<file path="src/rtl/tl_pkg.sv">
// ============================================================================
// Module   : tl_pkg
// Brief    : Light codes, phase/traffic-light state encodings, phase decoder.
// Revision : 1.0
// ============================================================================
`default_nettype none

package tl_pkg;

  localparam logic [1:0] LIGHT_GREEN  = 2'b00;
  localparam logic [1:0] LIGHT_RED    = 2'b01;
  localparam logic [1:0] LIGHT_YELLOW = 2'b10;

  typedef enum logic [1:0] {
    IDLE   = 2'd0,
    GREEN  = 2'd1,
    YELLOW = 2'd2,
    FAULT  = 2'd3
  } phase_t;

  typedef enum logic [1:0] {
    TL_NS_GREEN  = 2'd0,
    TL_NS_YELLOW = 2'd1,
    TL_EW_GREEN  = 2'd2,
    TL_EW_YELLOW = 2'd3
  } tl_state_t;

  function automatic phase_t decode_phase(input logic [1:0] es, input logic [1:0] ns);
    phase_t result;
    result = FAULT;
    if ((es == LIGHT_GREEN && ns == LIGHT_RED) || (es == LIGHT_RED && ns == LIGHT_GREEN))
      result = GREEN;
    else if ((es == LIGHT_YELLOW && ns == LIGHT_RED) || (es == LIGHT_RED && ns == LIGHT_YELLOW))
      result = YELLOW;
    return result;
  endfunction

endpackage

`default_nettype wire

</file>
<file path="src/rtl/sec_prescaler.sv">
// ============================================================================
// Module   : sec_prescaler
// Brief    : Wrapping 0..CLK_PER_SEC-1 counter producing a one-second tick.
// Revision : 1.0
// ============================================================================
`default_nettype none

module sec_prescaler #(
  parameter int CLK_PER_SEC = 50000000
) (
  input  logic clk,
  input  logic rst,
  input  logic clear,
  input  logic hold,
  output logic sec_tick
);

  localparam int c_WIDTH = (CLK_PER_SEC > 1) ? $clog2(CLK_PER_SEC) : 1;
  localparam logic [c_WIDTH-1:0] c_MAX = c_WIDTH'(CLK_PER_SEC - 1);

  logic [c_WIDTH-1:0] r_count;

  // Clear wins over hold so a phase change always restarts the second.
  always_ff @(posedge clk or negedge rst) begin
    if (!rst)
      r_count <= '0;
    else if (clear)
      r_count <= '0;
    else if (!hold)
      r_count <= (r_count == c_MAX) ? '0 : r_count + c_WIDTH'(1);
  end

  assign sec_tick = (r_count == c_MAX);

endmodule

`default_nettype wire

</file>
<file path="src/rtl/light_phase_timer.sv">
// ============================================================================
// Module   : light_phase_timer
// Brief    : Times green/yellow phases of a light pair; optional hold input
//            enabled by macro PHASE_HOLD_EN.
// Revision : 1.0
// ============================================================================
`default_nettype none

module light_phase_timer
  import tl_pkg::*;
#(
  parameter int CLK_PER_SEC = 50000000,
  parameter int GREEN_SEC   = 10,
  parameter int YELLOW_SEC  = 2
) (
  input  logic       clk,
  input  logic       rst,
`ifdef PHASE_HOLD_EN
  input  logic       hold,
`endif
  input  logic [1:0] es_light,
  input  logic [1:0] ns_light,
  output logic       count_10,
  output logic       count_2,
  output logic [3:0] sec_cnt,
  output logic       phase_err
);

  phase_t     r_state;
  phase_t     w_next_state;
  phase_t     w_phase;
  logic       w_change;
  logic       w_active;
  logic       w_clear;
  logic       w_hold;
  logic       w_tick;
  logic       w_count;
  logic       w_at_limit;
  logic [3:0] w_limit;
  logic [3:0] r_sec_cnt;
  logic       r_count_10;
  logic       r_count_2;
  logic       r_phase_err;

`ifdef PHASE_HOLD_EN
  assign w_hold = hold;
`else
  assign w_hold = 1'b0;
`endif

  sec_prescaler #(
    .CLK_PER_SEC (CLK_PER_SEC)
  ) u_sec_prescaler (
    .clk      (clk),
    .rst      (rst),
    .clear    (w_clear),
    .hold     (w_hold),
    .sec_tick (w_tick)
  );

  always_ff @(posedge clk or negedge rst) begin
    if (!rst)
      r_state <= IDLE;
    else
      r_state <= w_next_state;
  end

  // Counting only happens in a stable timed phase; a tick on a phase-change edge is discarded.
  always_comb begin
    w_phase      = decode_phase(es_light, ns_light);
    w_next_state = w_phase;
    w_change     = (w_phase != r_state);
    w_active     = (r_state == GREEN) || (r_state == YELLOW);
    w_clear      = w_change || !w_active;
    w_count      = w_tick && !w_clear && !w_hold;
    w_limit      = (r_state == GREEN) ? 4'(GREEN_SEC - 1) : 4'(YELLOW_SEC - 1);
    w_at_limit   = w_count && (r_sec_cnt == w_limit);
  end

  always_ff @(posedge clk or negedge rst) begin
    if (!rst) begin
      r_sec_cnt   <= 4'd0;
      r_count_10  <= 1'b0;
      r_count_2   <= 1'b0;
      r_phase_err <= 1'b0;
    end else begin
      if (w_clear || w_at_limit)
        r_sec_cnt <= 4'd0;
      else if (w_count)
        r_sec_cnt <= r_sec_cnt + 4'd1;
      r_count_10  <= w_at_limit && (r_state == GREEN);
      r_count_2   <= w_at_limit && (r_state == YELLOW);
      r_phase_err <= (w_phase == FAULT);
    end
  end

  assign count_10  = r_count_10;
  assign count_2   = r_count_2;
  assign sec_cnt   = r_sec_cnt;
  assign phase_err = r_phase_err;

endmodule

`default_nettype wire

</file>
<file path="config.mk">
export PLATFORM = ihp-sg13g2
export DESIGN_NAME = light_phase_timer
export DESIGN_NICKNAME = d
export VERILOG_FILES = /design/src/rtl/tl_pkg.sv /design/src/rtl/sec_prescaler.sv /design/src/rtl/light_phase_timer.sv
export SDC_FILE = /design/constraint.sdc
export NUM_CORES = 1
export LEC_CHECK = 0
export BUFFER_PORTS_ARGS = -buffer_cell sg13g2_buf_2
export CORE_MARGIN = 20
export CORE_UTILIZATION = 50
export DETAILED_ROUTE_END_ITERATION = 6
export PLACE_DENSITY = 0.7
export SLEW_MARGIN = 20
export SYNTH_ARGS = -nofsm -noshare
export SYNTH_HDL_FRONTEND = slang
export SYNTH_SLANG_ARGS = --single-unit
</file>
<file path="constraint.sdc">
create_clock -name clk -period 3 [get_ports clk]
set_clock_uncertainty 0.2 [all_clocks]
set_input_delay 0 -clock clk [delete_from_list [all_inputs] [get_ports clk]]
set_output_delay 0 -clock clk [all_outputs]
set_load 0.1 [all_outputs]
</file>
## Word level (Yosys, flattened, before mapping)

Cells that the tools add are included.

| cells by class | value |
|---|---|
| reductions and logical operators | 18 |
| $add $sub $neg | 2 |
| muxes and demuxes | 7 |
| eq/ne operators | 10 |

Operators by type and width:

| kind | count |
|---|---|
| two-way mux 26 bit | 2 |
| adder 26 x 1 -> 26 bit, second input constant | 1 |
| == test 26 bit, second input constant | 1 |
| two-way mux 4 bit | 3 |
| == test 2 bit, second input constant | 4 |
| logical AND 1 bit | 8 |
| == test 2 x 1 -> 1 bit, second input constant | 3 |
| logical OR 1 bit | 5 |
| adder 4 x 1 -> 4 bit, second input constant | 1 |
| == test 4 bit | 1 |
| logical NOT 2 bit | 2 |
| logical NOT 1 bit | 2 |
| two-way mux 2 bit | 1 |
| != test 2 bit | 1 |
| nonzero test 2 bit | 1 |
| two-way mux 1 bit | 1 |

| word-level totals | value |
|---|---|
| output and inout bits | 7 |
| register bits after elaboration | 35 |
| input bits | 6 |

## Logic depth before layout (Yosys ltp)

Gate-level depths: netlist of the first run.

| depth | value |
|---|---|
| word-level depth | 12 |
| mapped depth | 7 |
| mapped depth without buffers | 5 |

## Cells and area by module

Synthesis of the first run repeated with hierarchy kept, for this count alone.

| unflattened totals | value |
|---|---|
| cells, all modules | 199 |
| area total of the unflattened synthesis | 3407.4 µm² |

By module, submodules not included:

| module | times used | cells each | area each (µm²) |
|---|---|---|---|
| sec_prescaler | 1 | 148 | 2529.2 |
| light_phase_timer | 1 | 51 | 878.1 |

## Worst setup path before layout of the first run

No wires, ideal clock.

| path | value |
|---|---|
| path type | reg-to-reg |
| from | register u_sec_prescaler.r_count[0] |
| to | register r_sec_cnt[1], in the netlist sec_cnt[1] |
| buffers on the path | 1 |
| arrival time | 1.156 ns |
| stages on the path, launching flop included | 7 |
| required time | 2.674 ns |
| path slack | 1.518 ns |
| library setup time | 0.126 ns |
| cell sequence | dfrbpq_1 nand4_1 nor4_2 nand4_1 buf_4 or4_1 a21oi_1 |

| between the ends | value |
|---|---|
| longest elaborated chain between the ends | 5 |
| elaborated cells on any way between the ends | 6 |

RTL lines:

| item | RTL line | RTL |
|---|---|---|
| start: declaration | sec_prescaler.sv:21 | `logic [c_WIDTH-1:0] r_count;` |
| start signal: assignment | sec_prescaler.sv:30 | `r_count <= (r_count == c_MAX) ? '0 : r_count + c_WIDTH'(1);` |
| == test 26 bit * | sec_prescaler.sv:33 | `assign sec_tick = (r_count == c_MAX);` |
| logical AND 1 bit * | light_phase_timer.sv:75 | `w_count = w_tick && !w_clear && !w_hold;` |
| logical AND 1 bit | light_phase_timer.sv:77 | `w_at_limit = w_count && (r_sec_cnt == w_limit);` |
| logical OR 1 bit | light_phase_timer.sv:87 | `if (w_clear \|\| w_at_limit)` |
| two-way mux 4 bit / nonzero test 2 bit (equally long branches) | -- |  |
| end signal: assignment | light_phase_timer.sv:90 | `r_sec_cnt <= r_sec_cnt + 4'd1;` |
| end: declaration | light_phase_timer.sv:40 | `logic [3:0] r_sec_cnt;` |

Mark *: on every way between the ends. The rest lies on a longest branch, timed or not.
A chain may end at the register's enable or synchronous reset.

## Worst setup path after layout of the first run

| path | value |
|---|---|
| from | register u_sec_prescaler.r_count[0] |
| to | register u_sec_prescaler.r_count[22] |

| between the ends | value |
|---|---|
| longest elaborated chain between the ends | 3 |
| elaborated cells on any way between the ends | 4 |

RTL lines:

| item | RTL line | RTL |
|---|---|---|
| adder 26 x 1 -> 26 bit / == test 26 bit (equally long branches) | sec_prescaler.sv:30 |  |
| two-way mux 26 bit * | sec_prescaler.sv:30 |  |
| two-way mux 26 bit * | sec_prescaler.sv:27 | `else if (clear)` |

Marks and branches as above.

==> impl_results.md, run 1 <==
* Initial Util at 0.5279
* Fraction of layout cells with a size suffix above 1 at 0.1065
* Period utilisation layout at 0.6564
* P&R area growth vs syn at 12.97%
* Layout Cells excl Fill at 216
* Final Setup Violations at 0
* Pre-CTS WS at 1.045 ns
* RSZ-0062 raised after global routing: false
* Compound-Gate Fraction of Synth Area at 0.02813
* Hold-fix buffers at CTS at 8
* Initial DRC Count at 44
* DP Cell Count at 194
* Worst r2r path cells at 6
* Setup Fix Bufs, Post-CTS at 0
* Maximum VDD drop at 1.882 mV
* Routability-driven placement congestion ratio at 0.4982
* Post-synthesis simple-gate area fraction at 0.2830
* Crit path cell chain: nand4_1 -> nor4_2 -> nand4_1 -> nand2b_1 -> buf_1 -> nor2_1
* Worst hold-check path type: flip-flop to flip-flop
* Largest stage delay, worst path at 0.37 ns
* CTS Buf Count at 9
* Reg-to-reg endpoint: u_sec_prescaler.r_count[22]
* Worst skew pair latency at 0.22 ns
* Max Clock Freq at 507.9 MHz
* DP HPWL at 3746 um
* Synth Area per Inst at 17.66 sq um
* Max-fanout violation count at 0
* Synth Flop Type: dfrbpq_1
* Hold EP: count_10
* First-pass GRT wire length at 8431 um
* Detailed Route WL at 5015 um
* Port Buffers at 12
* Maximum level of the CTS H-tree at 3
* Die area at 14280 sq um
* Clk sinks at 35
* Die W at 119.5 um
* Post-route DRC at 0
* ANT cells at 0
* Post-DR vias/cell at 6.120
* Core area at 5988 sq um
* Fin. Hold Viols at 0
* CP required at 2.91 ns
* Routed Antenna Nets at 0
* Bufs and invs on worst path at 1
* CP Class: flip-flop to flip-flop
* Mapped Nets at 185
* Worst path most repeated cell: nand4_1
* Yosys cell types at 26
* Leak at 168.6 nW
* Crit path DAT at 1.87 ns
* CP Capture Type: flip-flop
* WHS Path Cells at 2
* Crit path time final at 1.969 ns
* Post-Synthesis Cell Area at 3161 sq um
* Clock slew at reported path FFs at 0.04 ns
* Slew Viols, Final at 0
* Site Rows at 20
* CP max FO at 8
* Largest net degree at the start of global routing at 9
* CTS resizes at 0
* Clk buf depth at 2
* Stages on worst setup path at 6
* Post-synthesis sequential area ratio at 0.5425
* Headroom to the max-slew limit at 0.7861
* Nets at 219
* Seq cells post-synth at 35
* R2R Path Start: u_sec_prescaler.r_count[0]
* CP delay by family, top: simple AND/OR/NAND/NOR gates
* Status: finished, final reports clean
* Die Span Y at 119.5 um
* Final core occ at 0.5964
* I/O pin cnt at 13
* Total of max-cap violations at 0
* DR WL/cell at 23.22 um
* Largest family of logic cells by synthesized area: simple AND/OR/NAND/NOR gates
* Grt ovf at 0
* Critical-path top delay cell: nand4_1
* Tap cells at 0
* Initial antenna violation count at 0
* Cell Pwr Density at 246.6 nW/um^2
* Post-synthesis xor/xnor area fraction at 0.1240
* TritonCTS clock tree: done
* Crit path launch type: flip-flop
* Register-to-register setup slack at 1.03 ns
* Final setup TNS at 0 ns
* Fin worst setup slack at 1.031 ns
* Yosys warns at 1
* Mux share of post-synthesis cell area at 0
* Mapped Cells at 179
* Tot Pwr at 880.5 uW
* Slew @ Worst Pin at 0.5362 ns
* Worst hold start: r_state[0]
* Via count at 1322
* GRT Util Overall at 0.05427
* Vias in the first global route at 1431
* Drt first pass iters at 4
* CTS root buffer: buf_4
metal layers:
metal	wire, um	global-route usage	share of wire	up-vias
Metal1	-	-	-	711
Metal5	0	0	0	-
Metal3	1957	0.07642	0.39	31
Metal2	2904	0.1482	0.58	580
Metal4	153	0.002374	0.031	0
cell usage after synthesis, types with 3 or more instances:
library cell	count	area, sq um
nand2_1	8	58.06
nand3_1	14	127.0
nand4_1	9	97.98
dfrbpq_1	35	1715
o21ai_1	3	27.22
nand2b_1	7	63.50
inv_1	6	32.66
xnor2_1	11	159.7
xor2_1	16	232.2
or3_1	3	38.10
nor4_1	7	76.20
nor2_1	35	254.0
a21oi_1	4	36.29
nor3_1	3	27.22
layout make-up:
type                    count  area, sq um
fillers                   306         2417
inverters                   6        32.66
multi-input cells         134         1375
clock buffers               9        130.6
flip-flops and latches     35         1715
repair buffers             27        290.3
clock inverters             5        27.22
through the flow:
| step | cell area (sq um) | hold slack (ns) |
|---|---|---|
| 4_1_cts | 3571 | 0.1204 |
| 3_5_place_dp | 3282 | 0.01653 |
| 2_1_floorplan | 3161 | -0.1030 |
| 5_1_grt | 3571 | 0.1390 |
| 3_3_place_gp | 3282 | 0.009173 |
| 6_report | 3571 | 0.1207 |
report_power, final:
part | switching [mW] | internal (mW)
Sequential | 0.000844 | 0.629
Combinational | 0.0169 | 0.0121
Clock | 0.107 | 0.115
cells in the final DEF, fill, tap and decap left out:
cell type,count
and3_1,2
and4_1,1
a21oi_1,4
nor3_1,3
buf_2,12
buf_1,7
nand2_1,8
nor2b_1,2
or4_1,2
nor4_2,1
a21o_1,2
nand4_1,9
nor3_2,1
dlygate4sd3_1,8
dfrbpq_1,35
inv_1,11
nand3_1,14
xnor2_1,11
or3_1,3
nor4_1,7
nand2b_1,7
buf_4,9
and2_1,1
nor2_1,35
xor2_1,16
o21ai_1,3
or2_1,2
state kept, by name, summed over array words and instances, names as in the netlist:
name	flops
r_state	2
u_sec_prescaler.r_count	26
phase_err	1
count_2	1
sec_cnt	4
count_10	1
worst register-to-register path, stage by stage (launching register included):
cell	delay, ns
dfrbpq_1	0.24
nand4_1	0.32
nor4_2	0.22
nand4_1	0.37
nand2b_1	0.22
buf_1	0.21
nor2_1	0.07
how the worst max path moves through the flow:
stage                                  end                       start
3_3_place_gp   u_sec_prescaler.r_count[25]  u_sec_prescaler.r_count[0]
6_report       u_sec_prescaler.r_count[22]  u_sec_prescaler.r_count[0]
4_1_cts        u_sec_prescaler.r_count[13]  u_sec_prescaler.r_count[0]
3_5_place_dp   u_sec_prescaler.r_count[13]  u_sec_prescaler.r_count[0]
2_1_floorplan                   sec_cnt[1]  u_sec_prescaler.r_count[0]
5_1_grt        u_sec_prescaler.r_count[14]  u_sec_prescaler.r_count[0]
kinds of logic (layout without fill, tap and decap cells):
family	Yosys count	after routing
simple gates	98	98
flops	35	35
xor+xnor	27	27
buf+inv	10	47
compound gates	9	9
(Power assumes the default switching activity.)
==> inputs of run 2 (changes only) <==
--- a/config.mk
+++ b/config.mk
@@ -5,11 +5,12 @@
 export SDC_FILE = /design/constraint.sdc
 export NUM_CORES = 1
 export LEC_CHECK = 0
+export ABC_AREA = 1
 export BUFFER_PORTS_ARGS = -buffer_cell sg13g2_buf_2
 export CORE_MARGIN = 20
 export CORE_UTILIZATION = 50
 export DETAILED_ROUTE_END_ITERATION = 6
-export PLACE_DENSITY = 0.7
+export PLACE_DENSITY = 0.73
 export SLEW_MARGIN = 20
 export SYNTH_ARGS = -nofsm -noshare
 export SYNTH_HDL_FRONTEND = slang
==> constraint.sdc (replaced) <==
create_clock -name clk -period 1.7 [get_ports clk]
set_clock_uncertainty 0.2 [all_clocks]
set_input_delay 0 -clock clk [delete_from_list [all_inputs] [get_ports clk]]
set_output_delay 0 -clock clk [all_outputs]
set_load 0.1 [all_outputs]
==> impl_results.md, run 2 <==
* Status: finished, final reports clean
* Fin. Hold Viols at 0
* R2R Path Start: u_sec_prescaler.r_count[0]
* CP required at 1.61 ns
* Crit path launch type: flip-flop
* Worst path most repeated cell: nor3_2
* Reg area at 1720 sq um
* GR Layer Usage Metal3 at 0.07599
* Routability-driven placement congestion ratio at 0.4952
* Core area at 5585 sq um
* Pre-CTS WS at -0.006196 ns
* Worst hold start: r_state[0]
* Final Setup Violations at 0
* Metal4 track demand over resource at 0.004096
* Max reg flops at 26
* Clk buf depth at 2
* Vias in the first global route at 1437
* WHS Path Cells at 1
* P&R area growth vs syn at 21.13%
* Layout Cells excl Fill at 255
* Tap cells at 0
* Crit path time final at 1.694 ns
* Largest net degree at the start of global routing at 9
* Fin worst setup slack at 0.005960 ns
* Maximum level of the CTS H-tree at 3
* Slew Viols, Final at 0
* TritonCTS clock tree: done
* Port Buffers at 12
* Worst skew pair latency at 0.23 ns
* FILL cells at 287
* Synth top area share at 0.5625
* Die Span Y at 118.1 um
* Maximum VDD drop at 6.249 mV
* Initial antenna violation count at 0
* Placed cell areas at 3271 sq um
* Global routing's busiest layer: Metal2
* Yosys top cell by area: dfrbpq_1
* Commonest cells after routing, fill and taps aside: 43 x inv_1, 32 x dfrbpq_1, 30 x nor2_1, 23 x nor3_1, 23 x buf_1
* CTS Buf Count at 9
* Cell Pwr Density at 431.8 nW/um^2
* Mapped Nets at 203
* Most frequent cell after synthesis: inv_1
* WHS at 0.06368 ns
* Area of the multi-input gates at 1129 sq um
* Largest Register: u_sec_prescaler.r_count
* CP Capture Type: flip-flop
* Post-route DRC at 0
* Max-fanout violation count at 0
* Site Rows at 19
* Synth Area per Inst at 15.47 sq um
* CP max FO at 3
* Clock slew at reported path FFs at 0.04 ns
* Seq cells post-synth at 35
* Grt ovf at 0
* Mapped Cells at 197
* Leak at 134.4 nW
* Total of max-cap violations at 0
* Most common cell after layout, fill and taps aside: inv_1
* Worst hold-check path type: flip-flop to flip-flop
* Die W at 118.1 um
* Slew @ Worst Pin at 0.2188 ns
* DP HPWL at 3821 um
* Drt first pass iters at 4
* Final core occ at 0.6611
* Top post-synthesis cells by area: dfrbpq_1 56%, nor3_1 8.0%, nor2_1 7.4%
* CP Class: flip-flop to flip-flop
* Largest stage delay, worst path at 0.20 ns
* Reg-to-reg endpoint: u_sec_prescaler.r_count[24]
* Via count at 1480
* Critical-path top delay cell: dfrbpq_2
* Tot Pwr at 1.594 mW
* ANT cells at 0
* Worst r2r path cells at 14
* Initial DRC Count at 132
* GR Util Metal2 at 0.1611
* Yosys cell types at 21
* First-pass GRT wire length at 8647 um
* Headroom to the max-slew limit at 0.9127
* Routed Antenna Nets at 0
* Max Clock Freq at 590.3 MHz
* Synth Flop Type: dfrbpq_1
* Period utilisation layout at 0.9965
* Initial Util at 0.5458
* DP Cell Count at 222
* GRT Util Overall at 0.05736
* Nets at 256
* Die area at 13940 sq um
* Yosys warns at 1
* RSZ-0062 raised after global routing: true
* Final setup TNS at 0 ns
* Post-route design area at 3692 sq um
* Register-to-register setup slack at 0.006 ns
* Post-synthesis sequential area ratio at 0.5625
* Detailed Route WL at 5391 um
* Crit path cell chain: nand2_2 -> nor3_2 -> nand4_1 -> nor3_2 -> nand3_1 -> nor3_2 -> nand3_1 -> buf_2 -> buf_4 -> inv_4 -> nand2_2 -> nor2_2 -> xnor2_1 -> nor2_1
* Clk sinks at 35
* I/O pin cnt at 13
* CTS root buffer: buf_4
* Fraction of layout cells with a size suffix above 1 at 0.1725
* Post-DR vias/cell at 5.804
* DR WL/cell at 21.14 um
* Crit path DAT at 1.60 ns
* Hold EP: count_2
* Post-synth top cells: 39 x inv_1, 35 x dfrbpq_1, 31 x nor2_1
* Post-Synthesis Cell Area at 3048 sq um
run 2: logic make-up (layout without fill, tap and decap cells):
kind of cell	count (synthesis)	after routing	synth area share
AND/OR/NAND/NOR	105	105	0.3089
buffers and inverters	43	101	0.07917
flip-flops	35	35	0.5625
AO/OA/AOI/OAI	10	10	0.03035
XOR/XNOR	4	4	0.01905
run 2: repair_timing:
action | in CTS | in global routing
pin swaps | 0 | 2
setup buffers | 2 | 7
hold buffers | 8 | 0
setup endpoints to repair | 4 | 16
endpoints found under the hold margin | 19 | 0
gates resized for setup | 0 | 10
run 2: worst max-delay path, delay by kind of cell, from the launching register on:
kind | cells | cell delay [ns]
xor gates and xnor gates | 1 | 0.10
and+or+nand+nor | 10 | 0.86
buffers and inverters | 3 | 0.23
DFF | 1 | 0.20
run 2: worst max path at each step:
stage	from	to	slack [ns]	depth (start not counted)
CTS	u_sec_prescaler.r_count[2]	u_sec_prescaler.r_count[24]	0.002	13
global placement	u_sec_prescaler.r_count[1]	u_sec_prescaler.r_count[25]	0.03	11
floorplan	u_sec_prescaler.r_count[2]	u_sec_prescaler.r_count[24]	-0.03	12
finish	u_sec_prescaler.r_count[0]	u_sec_prescaler.r_count[24]	0.006	14
detailed placement	u_sec_prescaler.r_count[2]	u_sec_prescaler.r_count[25]	-0.006	11
global route	u_sec_prescaler.r_count[0]	u_sec_prescaler.r_count[24]	-0.14	14
run 2: area by class of cell:
| cell class | instances | area share |
|---|---|---|
| clock inverters | 5 | 0.007371 |
| multi-input cells | 119 | 0.3057 |
| repair buffers | 44 | 0.1189 |
| inverters | 41 | 0.06290 |
| clock buffers | 11 | 0.03931 |
| flip-flops and latches | 35 | 0.4658 |
run 2: report_power, final:
part	switching, mW	internal [mW]
Clock	0.201	0.216
Combinational	0.0375	0.0252
Sequential	0.00193	1.11
Total	0.241	1.35
run 2: metal layers:
layer   part of all wire  wire length, um
Metal5                 0                0
Metal4             0.075              405
Metal3              0.36             1925
Metal2              0.57             3060
==> inputs of run 3 (changes only) <==
--- a/config.mk
+++ b/config.mk
@@ -11,6 +11,7 @@
 export CORE_UTILIZATION = 50
 export DETAILED_ROUTE_END_ITERATION = 6
 export PLACE_DENSITY = 0.73
+export SETUP_SLACK_MARGIN = 0.05
 export SLEW_MARGIN = 20
 export SYNTH_ARGS = -nofsm -noshare
 export SYNTH_HDL_FRONTEND = slang
==> impl_results.md, run 3 (synthesized netlist as in run 2, its figures left out) <==
* Routed Antenna Nets at 0
* Die W at 118.1 um
* Largest Register: u_sec_prescaler.r_count
* Maximum level of the CTS H-tree at 3
* RSZ-0062 raised after global routing: true
* Crit path cell chain: nand2_2 -> nor3_2 -> nand4_1 -> nor3_2 -> nand3_1 -> nor3_2 -> nand3_1 -> buf_2 -> nor3_2 -> a21oi_1 -> nor3_2
* DP HPWL at 3762 um
* Final setup TNS at -0.3300 ns
* Initial DRC Count at 115
* Proportion of power drawn by the clock network at 0.262
* CP Class: flip-flop to flip-flop
* Crit path DAT at 1.67 ns
* WHS at 0.06142 ns
* Tap cells at 0
* Via count at 1536
* Slew @ Worst Pin at 0.2232 ns
* Worst skew pair latency at 0.22 ns
* Cell Pwr Density at 413.0 nW/um^2
* Vias in the first global route at 1459
* Leak at 128.3 nW
* Fraction of layout cells with a size suffix above 1 at 0.2528
* Max reg flops at 26
* Maximum VDD drop at 3.356 mV
* Crit path launch type: flip-flop
* Grt ovf at 0
* CP max FO at 5
* Site Rows at 19
* Die Span Y at 118.1 um
* Most common cell after layout, fill and taps aside: inv_1
* Violated checks: negative setup slack
* Final core occ at 0.6920
* Largest stage delay, worst path at 0.20 ns
* Critical-path top delay cell: dfrbpq_2
* Max-fanout violation count at 0
* Detailed Route WL at 5649 um
* Die area at 13940 sq um
* CP required at 1.60 ns
* GRT Util Overall at 0.05802
* Headroom to the max-slew limit at 0.9110
* Core area at 5585 sq um
* Reg power frac at 0.698
* Slew Viols, Final at 0
* First-pass GRT wire length at 8805 um
* P&R area growth vs syn at 26.79%
* Psw at 242.2 uW
* Clk buf depth at 2
* Status: complete, but fails checks
* Largest net degree at the start of global routing at 9
* Fin. Hold Viols at 0
* Port Buffers at 12
* Nets at 270
* Combinational share of power at 0.039
* Post-DR vias/cell at 5.710
* Max Clock Freq at 564.9 MHz
* Commonest cells after routing, fill and taps aside: 39 x inv_1, 34 x buf_1, 29 x dfrbpq_1, 23 x nor2_1, 20 x nor3_1
* Clk sinks at 35
* Initial antenna violation count at 0
* Sw Share at 0.1517
* DR WL/cell at 21.00 um
* TritonCTS clock tree: done
* Power Internal at 1.354 mW
* Drt first pass iters at 4
* Post-route DRC at 0
* Worst path most repeated cell: nor3_2
* Clock slew at reported path FFs at 0.04 ns
* CTS Buf Count at 9
* Initial Util at 0.5458
* Tot Pwr at 1.596 mW
* Total of max-cap violations at 0
* Pre-CTS WS at -0.05049 ns
* Period utilisation layout at 1.041
* ANT cells at 0
* CP Capture Type: flip-flop
* Final Setup Violations at 7
* I/O pin cnt at 13
* CP delay by family, top: simple AND/OR/NAND/NOR gates
* Bufs and invs on worst path at 1
* Crit path time final at 1.770 ns
* CTS root buffer: buf_4
* Routability-driven placement congestion ratio at 0.4968
* Worst hold-check path type: flip-flop to flip-flop
* Fin worst setup slack at -0.07024 ns
## run 3: cell count changes in the layout (fill, tap and decap cells not counted), sizes merged
cell | before | now
buf | 47 | 61
## run 3: worst paths after layout
| check | startpoint | to | slack (ns) | cells after the start |
|---|---|---|---|---|
| worst min register to register | r_state[0] | count_2 | 0.06 | 1 |
| worst max-delay path | u_sec_prescaler.r_count[0] | u_sec_prescaler.r_count[23] | -0.07 | 11 |
| worst max register to register | u_sec_prescaler.r_count[0] | u_sec_prescaler.r_count[23] | -0.07 | 11 |
| max in group asynchronous | rst | u_sec_prescaler.r_count[0] | 0.67 | 4 |
| min in group asynchronous | rst | sec_cnt[3] | 0.17 | 2 |
| worst min-delay path | r_state[0] | count_2 | 0.06 | 1 |
## run 3: timing repair
item / 4_1_cts / 5_1_grt
setup buffers: 14 / 12
pin swaps: 7 / 15
resized for setup: 7 / 26
hold buffers: 8 / 0
endpoints found under the setup margin: 8 / 21
endpoints found under the hold margin: 17 / 0
## run 3: power by group through the flow
stage / Sequential [mW] / Clock [mW] / Combinational, mW
after detailed placement: 1.13 / 0 / 0.0471
after global placement: 1.13 / 0 / 0.0451
after CTS: 1.11 / 0.429 / 0.0602
after global routing: 1.11 / 0.462 / 0.0679
final: 1.11 / 0.418 / 0.0627
after floorplan: 1.13 / 0 / 0.0153
## run 3: cell type report
| class | instances | area, sq um |
|---|---|---|
| multi-input combinational | 119 | 1196 |
| inverter | 41 | 239.5 |
| timing repair buffer | 58 | 531.6 |
| fill | 266 | 1720 |
| clock inverter | 5 | 27.22 |
| clock buffer | 11 | 145.2 |
| sequential | 35 | 1725 |
## run 3: layer usage
metal	vias up	part of all wire	track usage	wire (um)
Metal3	33	0.39	0.07882	2197
Metal1	795	-	-	-
Metal2	708	0.59	0.1645	3311
Metal5	-	0	0	0
Metal4	0	0.025	0	141
## run 3: stage by stage
stage	cells	instance area [sq um]
after floorplan	197	3055
after global placement	222	3268
after detailed placement	222	3268
after CTS	260	3701
after global routing	269	3865
final	269	3865
